==> src/rtl/shared_adder_sequencer.sv <==
// shared_adder_sequencer: round-robin arbiter time-sharing one bit-serial full-adder
// cell between two requesters, returning a WIDTH+1-bit sum over valid/ready.
module shared_adder_sequencer #(
  parameter int WIDTH = 8
) (
  input  logic             clk,
  input  logic             rst_n,
  input  logic [1:0]       req_valid,
  output logic [1:0]       req_ready,
  input  logic [WIDTH-1:0] req0_a,
  input  logic [WIDTH-1:0] req0_b,
  input  logic [WIDTH-1:0] req1_a,
  input  logic [WIDTH-1:0] req1_b,
  output logic             rsp_valid,
  input  logic             rsp_ready,
  output logic [WIDTH:0]   rsp_sum,
  output logic             rsp_id,
  output logic             busy
);
  localparam int CW = (WIDTH > 1) ? $clog2(WIDTH) : 1;
  localparam int SW = WIDTH - 1;
  typedef enum logic [1:0] {IDLE, ADD, DONE} state_t;
  state_t state, state_nx;
  logic [WIDTH-1:0] a, b;
  logic [SW-1:0] sum;
  logic [CW-1:0] cnt;
  logic rr_ptr, carry, g, s, c_nx, last, take;
  always_comb begin
    g = req_valid[rr_ptr] ? rr_ptr : ~rr_ptr;
    take = state == IDLE && |req_valid;
    s = a[0] ^ b[0] ^ carry;
    c_nx = (a[0] & b[0]) | (carry & (a[0] ^ b[0]));
    last = cnt == CW'(WIDTH - 1);
    req_ready = take ? (g ? 2'b10 : 2'b01) : 2'b00;
    rsp_valid = state == DONE;
    busy = state != IDLE;
    state_nx = take ? ADD : (state == ADD && last) ? DONE : (rsp_valid && rsp_ready) ? IDLE : state;
  end
  always_ff @(posedge clk or negedge rst_n)
    if (!rst_n) state <= IDLE;
    else state <= state_nx;
  // The final sum bit never enters sum: it goes straight into rsp_sum with the carry.
  always_ff @(posedge clk or negedge rst_n)
    if (!rst_n) begin
      a <= '0;
      b <= '0;
      sum <= '0;
      carry <= 1'b0;
      cnt <= '0;
      rr_ptr <= 1'b0;
      rsp_id <= 1'b0;
      rsp_sum <= '0;
    end else if (take) begin
      a <= g ? req1_a : req0_a;
      b <= g ? req1_b : req0_b;
      carry <= 1'b0;
      cnt <= '0;
      rsp_id <= g;
      rr_ptr <= ~g;
    end else if (state == ADD) begin
      a <= a >> 1;
      b <= b >> 1;
      sum <= SW'({s, sum} >> 1);
      carry <= c_nx;
      cnt <= cnt + CW'(1);
      if (last) rsp_sum <= {c_nx, s, sum};
    end
endmodule

==> config.mk <==
export PLATFORM = ihp-sg13g2
export DESIGN_NAME = shared_adder_sequencer
export DESIGN_NICKNAME = d
export VERILOG_FILES = /design/src/rtl/shared_adder_sequencer.sv
export SDC_FILE = /design/constraint.sdc
export NUM_CORES = 1
export LEC_CHECK = 0
export BUFFER_PORTS_ARGS = -buffer_cell sg13g2_buf_2
export CAP_MARGIN = 10
export CORE_ASPECT_RATIO = 0.75
export CORE_MARGIN = 20
export CORE_UTILIZATION = 40
export DETAILED_ROUTE_END_ITERATION = 8
export REMOVE_ABC_BUFFERS = 1
export SETUP_SLACK_MARGIN = 0.2
export SLEW_MARGIN = 30
export SYNTH_ARGS = -nofsm -noshare
export SYNTH_HDL_FRONTEND = slang
export SYNTH_SLANG_ARGS = --single-unit
==> constraint.sdc <==
create_clock -name clk -period 2.7 [get_ports clk]
set_clock_uncertainty 0.05 [all_clocks]
set_input_delay 0.405 -clock clk [delete_from_list [all_inputs] [get_ports clk]]
set_output_delay 0.405 -clock clk [all_outputs]
set_load 0.005 [all_outputs]
==> results of run 1 <==
-- kinds of logic (layout without fill, tap and decap cells) --
family          Yosys count  count (layout)
xor+xnor                  2               2
simple gates             53              53
compound gates           41              41
flops                    40              40
mux                      17              17
buf+inv                  17              84
-- sequential cells by signal, indices dropped and copies added, names as in the netlist, 2 cells and up --
register / cells
b: 8
sum: 7
state: 2
rsp_sum: 9
cnt: 3
a: 8
-- power by group --
group	switching, mW	total, mW	internal (mW)
logic	0.291	0.649	0.358
registers	0.119	1.33	1.21
clock network	0.121	0.243	0.122
total	0.531	2.22	1.69
-- cells in the mapped netlist, types with 2 or more instances --
cell type / instances
sg13g2_a21o_1: 3
sg13g2_a21oi_1: 16
sg13g2_a221oi_1: 14
sg13g2_a22oi_1: 3
sg13g2_and2_1: 15
sg13g2_buf_1: 6
sg13g2_buf_8: 2
sg13g2_dfrbpq_1: 40
sg13g2_inv_1: 7
sg13g2_mux2_1: 17
sg13g2_nand2b_1: 3
sg13g2_nor2_1: 24
sg13g2_nor2b_1: 2
sg13g2_nor3_1: 3
sg13g2_nor3_2: 2
sg13g2_o21ai_1: 5
sg13g2_or2_1: 2
sg13g2_xnor2_1: 2
-- metal layers --
metal | GRT usage | vias to the layer above
Metal2 | 0.127 | 597
Metal4 | 0 | 0
Metal5 | 0 | -
Metal1 | - | 767
Metal3 | 0.0840 | 18
-- through the flow --
stage,cells,utilization
after floorplan,160,-
after global placement,228,0.481
after detailed placement,228,0.481
after CTS,237,0.497
after global routing,237,0.497
final,237,0.497
-- path summary, 6_finish.rpt --
kind | startpoint | endpoint | slack, ns | cells past startpoint
max | state[0] | req_ready[0] | 1.28 | 3
min reg2reg | a[7] | a[7] | 0.25 | 2
max in group asynchronous | rst_n | b[0] | 1.62 | 4
min | a[7] | a[7] | 0.25 | 2
max reg2reg | state[0] | a[3] | 1.29 | 6
min in group asynchronous | rst_n | rsp_sum[1] | 0.34 | 1
-- worst max-delay path: stages, from the launching register on --
cell             delay [ns]
sg13g2_dfrbpq_1        0.23
sg13g2_or2_1           0.18
sg13g2_nor3_2          0.19
sg13g2_buf_2           0.14
-- cell usage in the layout, fill, tap and decap left out --
master,netlist,layout
sg13g2_nor3_2,2,2
sg13g2_nor2_1,24,24
sg13g2_nand2b_1,3,3
sg13g2_xnor2_1,2,2
sg13g2_inv_1,7,7
sg13g2_mux2_1,17,17
sg13g2_a21oi_1,16,16
sg13g2_or3_1,1,1
sg13g2_nor3_1,3,3
sg13g2_a21o_1,3,3
sg13g2_buf_2,1,50
sg13g2_nand2_1,1,1
sg13g2_nor2b_1,2,2
sg13g2_and2_1,15,15
sg13g2_a22oi_1,3,3
sg13g2_buf_1,6,18
sg13g2_o21ai_1,5,5
sg13g2_or2_1,2,2
sg13g2_a221oi_1,14,14
sg13g2_buf_4,1,9
sg13g2_dfrbpq_1,40,40
-- cell type report --
type                       count  area [µm²]  share of cell area
sequential                    40        1960               0.494
inverter                       7        38.1             0.00960
multi-input combinational    113        1260               0.316
timing repair buffer          68         584               0.147
clock buffer                   9         131              0.0329
==> run_summary.xml, run 1 <==
<?xml version="1.0" encoding="UTF-8"?>
<metrics>
  <group name="die">
    <metric name="num_io_pins" unit="">51</metric>
    <metric name="start_util" unit="">0.422</metric>
    <metric name="fp.dieArea" unit="µm²">17400</metric>
    <metric name="tap_cells" unit="">0</metric>
    <metric name="die_height" unit="µm">119</metric>
    <metric name="rows" unit="">20</metric>
    <metric name="die-width" unit="µm">146</metric>
    <metric name="coreArea" unit="µm²">7980</metric>
  </group>
  <group name="clock_tree">
    <metric name="hold_bufs_inserted_after_cts" unit="">0</metric>
    <metric name="cts_tree" unit="">done</metric>
    <metric name="cts_buffer_depth" unit="">2</metric>
    <metric name="cts_max_level" unit="">3</metric>
    <metric name="cts_num_sinks" unit="">40</metric>
    <metric name="post_cts.resized_instances" unit="">0</metric>
    <metric name="postcts_setup_bufs" unit="">0</metric>
    <metric name="buffer_cell_driving_the_clock_tree_root" unit="">sg13g2_buf_4</metric>
    <metric name="cts_made_buffers" unit="">9</metric>
    <metric name="clk-insertion-delay-late" unit="ns">0.22</metric>
    <metric name="cts.reportedPaths.clkPinSlew" unit="ns">0.04</metric>
  </group>
  <group name="route">
    <metric name="drt-wirelength-per-cell" unit="µm">25.7</metric>
    <metric name="vias" unit="">1382</metric>
    <metric name="initialDrtViolationCount" unit="">42</metric>
    <metric name="ant_nets" unit="">0</metric>
    <metric name="routed_wl" unit="mm">6.09</metric>
    <metric name="drt_pre_antenna_iters" unit="">4</metric>
    <metric name="avgViaCountPerCell" unit="">5.83</metric>
    <metric name="metal3WireLength" unit="mm">2.75</metric>
    <metric name="route.metal4.wl" unit="µm">55</metric>
    <metric name="detail_route.drc_violations" unit="">0</metric>
    <metric name="metal2_layer_wirelength_in_the_final_routing" unit="mm">3.28</metric>
    <metric name="maxUsedRoutingLayer" unit="">Metal4</metric>
  </group>
  <group name="critical_path">
    <metric name="crit_type" unit="">reg -&gt; out</metric>
    <metric name="critical_path.endpoint_type" unit="">primary output</metric>
    <metric name="critical_path_required" unit="ns">2.25</metric>
    <metric name="worst-endpoint-arrival" unit="ns">0.96</metric>
    <metric name="critPathMaxFanout" unit="">8</metric>
    <metric name="startpoint_type" unit="">register</metric>
  </group>
  <group name="grt">
    <metric name="antenna_violations_before_repair" unit="">0</metric>
    <metric name="first_global_vias" unit="">1577</metric>
    <metric name="grt_first_pass_wirelength" unit="mm">9.88</metric>
    <metric name="grt_usage" unit="">0.0514</metric>
    <metric name="gr-total-overflow" unit="">0</metric>
    <metric name="largest_net_degree_at_the_start_of_global_routing" unit="">9</metric>
  </group>
  <group name="power">
    <metric name="vdd_drop_max" unit="V">0.00304</metric>
    <metric name="leakage" unit="nW">271</metric>
    <metric name="power_density" unit="nW/µm²">560</metric>
    <metric name="totalPowerFinal" unit="mW">2.22</metric>
  </group>
  <group name="status">
    <metric name="status" unit="">finished clean</metric>
  </group>
  <group name="synth">
    <metric name="netlist.area_leader.share" unit="">0.582</metric>
    <metric name="ys_ff_latch" unit="">40</metric>
    <metric name="synthSimpleGateAreaFrac" unit="">0.135</metric>
    <metric name="synthFlopType" unit="">sg13g2_dfrbpq_1</metric>
    <metric name="synth_compound_area_frac" unit="">0.138</metric>
    <metric name="yosys.cell_types.count" unit="">22</metric>
    <metric name="synth_area" unit="µm²">3370</metric>
    <metric name="synthesis.area_per_instance" unit="µm²">19.8</metric>
    <metric name="synth_top_area_cell" unit="">sg13g2_dfrbpq_1</metric>
    <metric name="portion_of_netlist_area_occupied_by_mux_cells" unit="">0.0916</metric>
    <metric name="synthesis.instances" unit="">170</metric>
    <metric name="top_post_synthesis_cells_by_area" unit="">sg13g2_dfrbpq_1 58%, sg13g2_mux2_1 9.2%, sg13g2_a221oi_1 6.0%, sg13g2_nor2_1 5.2%, sg13g2_a21oi_1 4.3%</metric>
    <metric name="ys.warnings.count" unit="">1</metric>
    <metric name="synthXorXnorAreaFrac" unit="">0.00862</metric>
    <metric name="synth_comb_area_leader" unit="">compound AO/OA/AOI/OAI gates</metric>
    <metric name="seq_area_frac_synth" unit="">0.582</metric>
  </group>
  <group name="run">
    <metric name="max_capacitance_violation_total" unit="">0</metric>
  </group>
  <group name="layout">
    <metric name="n_fill_cell" unit="">466</metric>
    <metric name="area_growth_syn_to_layout" unit="%">17.8</metric>
    <metric name="final_cell_area" unit="µm²">3970</metric>
    <metric name="antenna_cells" unit="">0</metric>
    <metric name="fraction_of_layout_cells_with_a_size_suffix_above_1" unit="">0.257</metric>
    <metric name="layout.nets" unit="">276</metric>
  </group>
  <group name="placement">
    <metric name="preCtsSetupSlack" unit="ns">1.21</metric>
    <metric name="post_dp_cell_area" unit="µm²">3840</metric>
    <metric name="hpwl" unit="mm">4.89</metric>
    <metric name="numPortBuffers" unit="">50</metric>
    <metric name="gp_congestion" unit="">0.495</metric>
  </group>
  <group name="sta">
    <metric name="final.setup.tns" unit="ns">0</metric>
    <metric name="whs" unit="ns">0.249</metric>
    <metric name="max_slew_violation_count" unit="">0</metric>
    <metric name="min_period" unit="ns">1.42</metric>
    <metric name="finalWorstSetupSlack" unit="ns">1.28</metric>
    <metric name="drv_fanout" unit="">0</metric>
    <metric name="clock.fmax" unit="MHz">705</metric>
    <metric name="final_hold_viol_count" unit="">0</metric>
    <metric name="worst-slew-pin-transition" unit="ns">0.354</metric>
    <metric name="maxSlewHeadroom" unit="">0.859</metric>
    <metric name="final-setup-viol-count" unit="">0</metric>
    <metric name="rsz0062_at_grt" unit="">no</metric>
    <metric name="min_period_over_period" unit="">0.526</metric>
  </group>
  <group name="hold_path">
    <metric name="worstHoldPathType" unit="">reg -&gt; reg</metric>
  </group>
</metrics>
(Power assumes the default switching activity.)
==> run 2, diff against run 1 <==
Settings changed: ABC_AREA set to 1.
Clock period 2.7 ns to 1.3 ns, I/O delays scaled along.
==> run 2 against run 1 <==
Sequential power increased by 100%; non-clock buffer count increased by 28; final area grew 18%; wire length rose by 26%; critical path type unchanged; largest power group unchanged.
==> run_summary.xml, run 2 <==
<?xml version="1.0" encoding="UTF-8"?>
<metrics>
  <group name="placement">
    <metric name="post_dp_cell_area" unit="µm²">4300</metric>
    <metric name="preCtsSetupSlack" unit="ns">0.181</metric>
    <metric name="hpwl" unit="mm">5.74</metric>
    <metric name="gp_congestion" unit="">0.520</metric>
    <metric name="dp.cells" unit="">304</metric>
    <metric name="numPortBuffers" unit="">50</metric>
  </group>
  <group name="synth">
    <metric name="synthesis.instances" unit="">239</metric>
    <metric name="netlist.area_leader.share" unit="">0.517</metric>
    <metric name="ys.warnings.count" unit="">1</metric>
    <metric name="top_post_synthesis_cells_by_area" unit="">sg13g2_dfrbpq_1 52%, sg13g2_nand2_1 10%, sg13g2_o21ai_1 7.4%, sg13g2_nand3_1 4.3%, sg13g2_nor2b_1 4.3%</metric>
    <metric name="synth.most_common_cell" unit="">sg13g2_nand2_1</metric>
    <metric name="ys_ff_latch" unit="">40</metric>
    <metric name="netlist_top_cells_count" unit="">54 x sg13g2_nand2_1, 40 x sg13g2_dfrbpq_1, 31 x sg13g2_o21ai_1, 18 x sg13g2_nand3_1, 18 x sg13g2_nor2b_1</metric>
    <metric name="seq_area_frac_synth" unit="">0.517</metric>
    <metric name="synthFlopType" unit="">sg13g2_dfrbpq_1</metric>
    <metric name="yosys.cell_types.count" unit="">22</metric>
    <metric name="synth_top_area_cell" unit="">sg13g2_dfrbpq_1</metric>
    <metric name="synth_area" unit="µm²">3790</metric>
    <metric name="synthesis.area_per_instance" unit="µm²">15.8</metric>
  </group>
  <group name="sta">
    <metric name="worst-slew-pin-transition" unit="ns">0.268</metric>
    <metric name="rsz0062_at_grt" unit="">yes</metric>
    <metric name="drv_fanout" unit="">0</metric>
    <metric name="min_period_over_period" unit="">0.867</metric>
    <metric name="min_period" unit="ns">1.13</metric>
    <metric name="maxSlewHeadroom" unit="">0.893</metric>
    <metric name="final_hold_viol_count" unit="">0</metric>
    <metric name="max_slew_violation_count" unit="">0</metric>
    <metric name="clock.fmax" unit="MHz">887</metric>
    <metric name="final-setup-viol-count" unit="">0</metric>
    <metric name="final.setup.tns" unit="ns">0</metric>
    <metric name="finalWorstSetupSlack" unit="ns">0.173</metric>
  </group>
  <group name="clock_tree">
    <metric name="cts_num_sinks" unit="">40</metric>
    <metric name="hold_bufs_inserted_after_cts" unit="">0</metric>
    <metric name="cts.reportedPaths.clkPinSlew" unit="ns">0.05</metric>
    <metric name="clk-insertion-delay-late" unit="ns">0.22</metric>
    <metric name="cts_made_buffers" unit="">9</metric>
    <metric name="buffer_cell_driving_the_clock_tree_root" unit="">sg13g2_buf_4</metric>
    <metric name="cts_buffer_depth" unit="">2</metric>
    <metric name="cts_tree" unit="">done</metric>
    <metric name="cts_max_level" unit="">3</metric>
  </group>
  <group name="run">
    <metric name="max_capacitance_violation_total" unit="">0</metric>
  </group>
  <group name="power">
    <metric name="vdd_drop_max" unit="V">0.0303</metric>
    <metric name="power_report.internal_total" unit="mW">3.75</metric>
    <metric name="pwr-share-comb" unit="">0.382</metric>
    <metric name="power_density" unit="nW/µm²">1100</metric>
    <metric name="switching_share" unit="">0.278</metric>
    <metric name="p_switching" unit="mW">1.44</metric>
    <metric name="clock_power_share" unit="">0.102</metric>
    <metric name="sequentialPowerShare" unit="">0.516</metric>
    <metric name="leakage" unit="nW">284</metric>
    <metric name="totalPowerFinal" unit="mW">5.19</metric>
  </group>
  <group name="route">
    <metric name="initialDrtViolationCount" unit="">73</metric>
    <metric name="detail_route.drc_violations" unit="">0</metric>
    <metric name="routed_wl" unit="mm">7.70</metric>
    <metric name="drt_pre_antenna_iters" unit="">4</metric>
    <metric name="avgViaCountPerCell" unit="">5.37</metric>
    <metric name="drt-wirelength-per-cell" unit="µm">22.9</metric>
    <metric name="vias" unit="">1803</metric>
    <metric name="ant_nets" unit="">0</metric>
  </group>
  <group name="die">
    <metric name="fp.dieArea" unit="µm²">18900</metric>
    <metric name="start_util" unit="">0.427</metric>
    <metric name="tap_cells" unit="">0</metric>
    <metric name="num_io_pins" unit="">51</metric>
    <metric name="die_height" unit="µm">124</metric>
    <metric name="coreArea" unit="µm²">8880</metric>
    <metric name="die-width" unit="µm">152</metric>
    <metric name="rows" unit="">21</metric>
  </group>
  <group name="grt">
    <metric name="largest_net_degree_at_the_start_of_global_routing" unit="">9</metric>
    <metric name="antenna_violations_before_repair" unit="">0</metric>
    <metric name="grt_first_pass_wirelength" unit="mm">11.7</metric>
    <metric name="grt_usage" unit="">0.0562</metric>
    <metric name="gr-total-overflow" unit="">0</metric>
    <metric name="first_global_vias" unit="">1868</metric>
  </group>
  <group name="layout">
    <metric name="layout.nets" unit="">375</metric>
    <metric name="final_cell_area" unit="µm²">4700</metric>
    <metric name="fraction_of_layout_cells_with_a_size_suffix_above_1" unit="">0.327</metric>
    <metric name="antenna_cells" unit="">0</metric>
    <metric name="multi_input_comb_area" unit="µm²">1600</metric>
    <metric name="final_non_filler_cells" unit="">336</metric>
    <metric name="max_ffs_per_register" unit="">9</metric>
    <metric name="n_fill_cell" unit="">538</metric>
    <metric name="area.sequential" unit="µm²">1960</metric>
    <metric name="most-common-layout-cells" unit="">56 x sg13g2_buf_2, 52 x sg13g2_nand2_1, 38 x sg13g2_dfrbpq_1</metric>
    <metric name="area_growth_syn_to_layout" unit="%">24.1</metric>
    <metric name="layout_top_registers" unit="">rsp_sum x9, a x8, b x8</metric>
    <metric name="final_common_cell" unit="">sg13g2_buf_2</metric>
    <metric name="top_register" unit="">rsp_sum</metric>
  </group>
  <group name="hold_path">
    <metric name="worstHoldPathType" unit="">in -&gt; reg</metric>
  </group>
  <group name="critical_path">
    <metric name="crit_type" unit="">reg -&gt; out</metric>
    <metric name="critical_path_required" unit="ns">1.05</metric>
    <metric name="critical_path.endpoint_type" unit="">primary output</metric>
    <metric name="worst-endpoint-arrival" unit="ns">0.88</metric>
    <metric name="setup.reg_to_reg.worst_slack" unit="ns">0.19</metric>
    <metric name="critPathMaxFanout" unit="">4</metric>
    <metric name="startpoint_type" unit="">register</metric>
  </group>
  <group name="status">
    <metric name="status" unit="">finished clean</metric>
  </group>
</metrics>
==> run 2: changes by cell type in the layout (fill, tap and decap cells not counted), moves of 14 or more <==
cell             delta
sg13g2_mux2_1      -16
sg13g2_nand2_1     +51
sg13g2_nor2_1      -19
sg13g2_o21ai_1     +26
sg13g2_nand3_1     +18
sg13g2_buf_1       +16
sg13g2_a221oi_1    -14
sg13g2_nor2b_1     +15
sg13g2_and2_1      -15
==> run 2: what timing repair did <==
item | in CTS | in global routing
pin swaps | 4 | 5
setup buffers | 7 | 16
endpoints found under the setup margin | 10 | 23
cloned | 0 | 0
gates resized for setup | 6 | 18
==> run 2: cell families after synthesis <==
group           Yosys count  synth area share
buf+inv                  26            0.0623
mux                       1           0.00479
flops                    40             0.517
compound gates           38            0.0930
simple gates            132             0.315
xor+xnor                  2           0.00767
==> run 2: final cells by class <==
type                    count  share of cell area
inverters                  18              0.0243
clock buffers               9              0.0278
flip-flops and latches     40               0.418
repair buffers             96               0.189
multi-input cells         173               0.341
==> run 2: layer usage <==
| metal | global-route usage | vias to the layer above | wire, µm |
|---|---|---|---|
| Metal5 | 0 | - | 4 |
| Metal4 | 0 | 3 | 84 |
| Metal3 | 0.0968 | 17 | 3770 |
| Metal2 | 0.132 | 789 | 3840 |
| Metal1 | - | 994 | - |
==> run 2: path summary, 6_finish.rpt <==
check                      startpoint            to  cells past startpoint
max reg2reg                  state[0]          b[4]                     10
min reg2reg                    cnt[2]        cnt[2]                      2
min                         req0_a[7]          a[7]                      3
max                          state[0]  req_ready[1]                      5
min in group asynchronous       rst_n        sum[0]                      1
max in group asynchronous       rst_n        rsp_id                      2
==> run 2: worst max-delay path, stage by stage, from the launching register on <==
cell	delay (ns)
sg13g2_dfrbpq_2	0.20
sg13g2_nor2_2	0.07
sg13g2_nand2_2	0.09
sg13g2_nor2_2	0.11
sg13g2_buf_2	0.10
sg13g2_buf_2	0.07
==> run 2: power groups by stage <==
stage                     combinational [mW]  sequential (mW)  clock [mW]
after floorplan                         1.22             2.66           0
final                                   1.98             2.68       0.528
after global placement                  1.76             2.68           0
after detailed placement                1.78             2.70           0
after global routing                    2.20             2.72       0.591
after CTS                               1.84             2.68       0.536
==> run 2: through the flow <==
step | utilization | hold slack [ns]
6_report | 0.529 | 0.0971
5_1_grt | 0.529 | 0.0918
4_1_cts | 0.509 | 0.0891
3_5_place_dp | 0.484 | 0.226
3_3_place_gp | 0.484 | 0.226
2_1_floorplan | - | 0.215
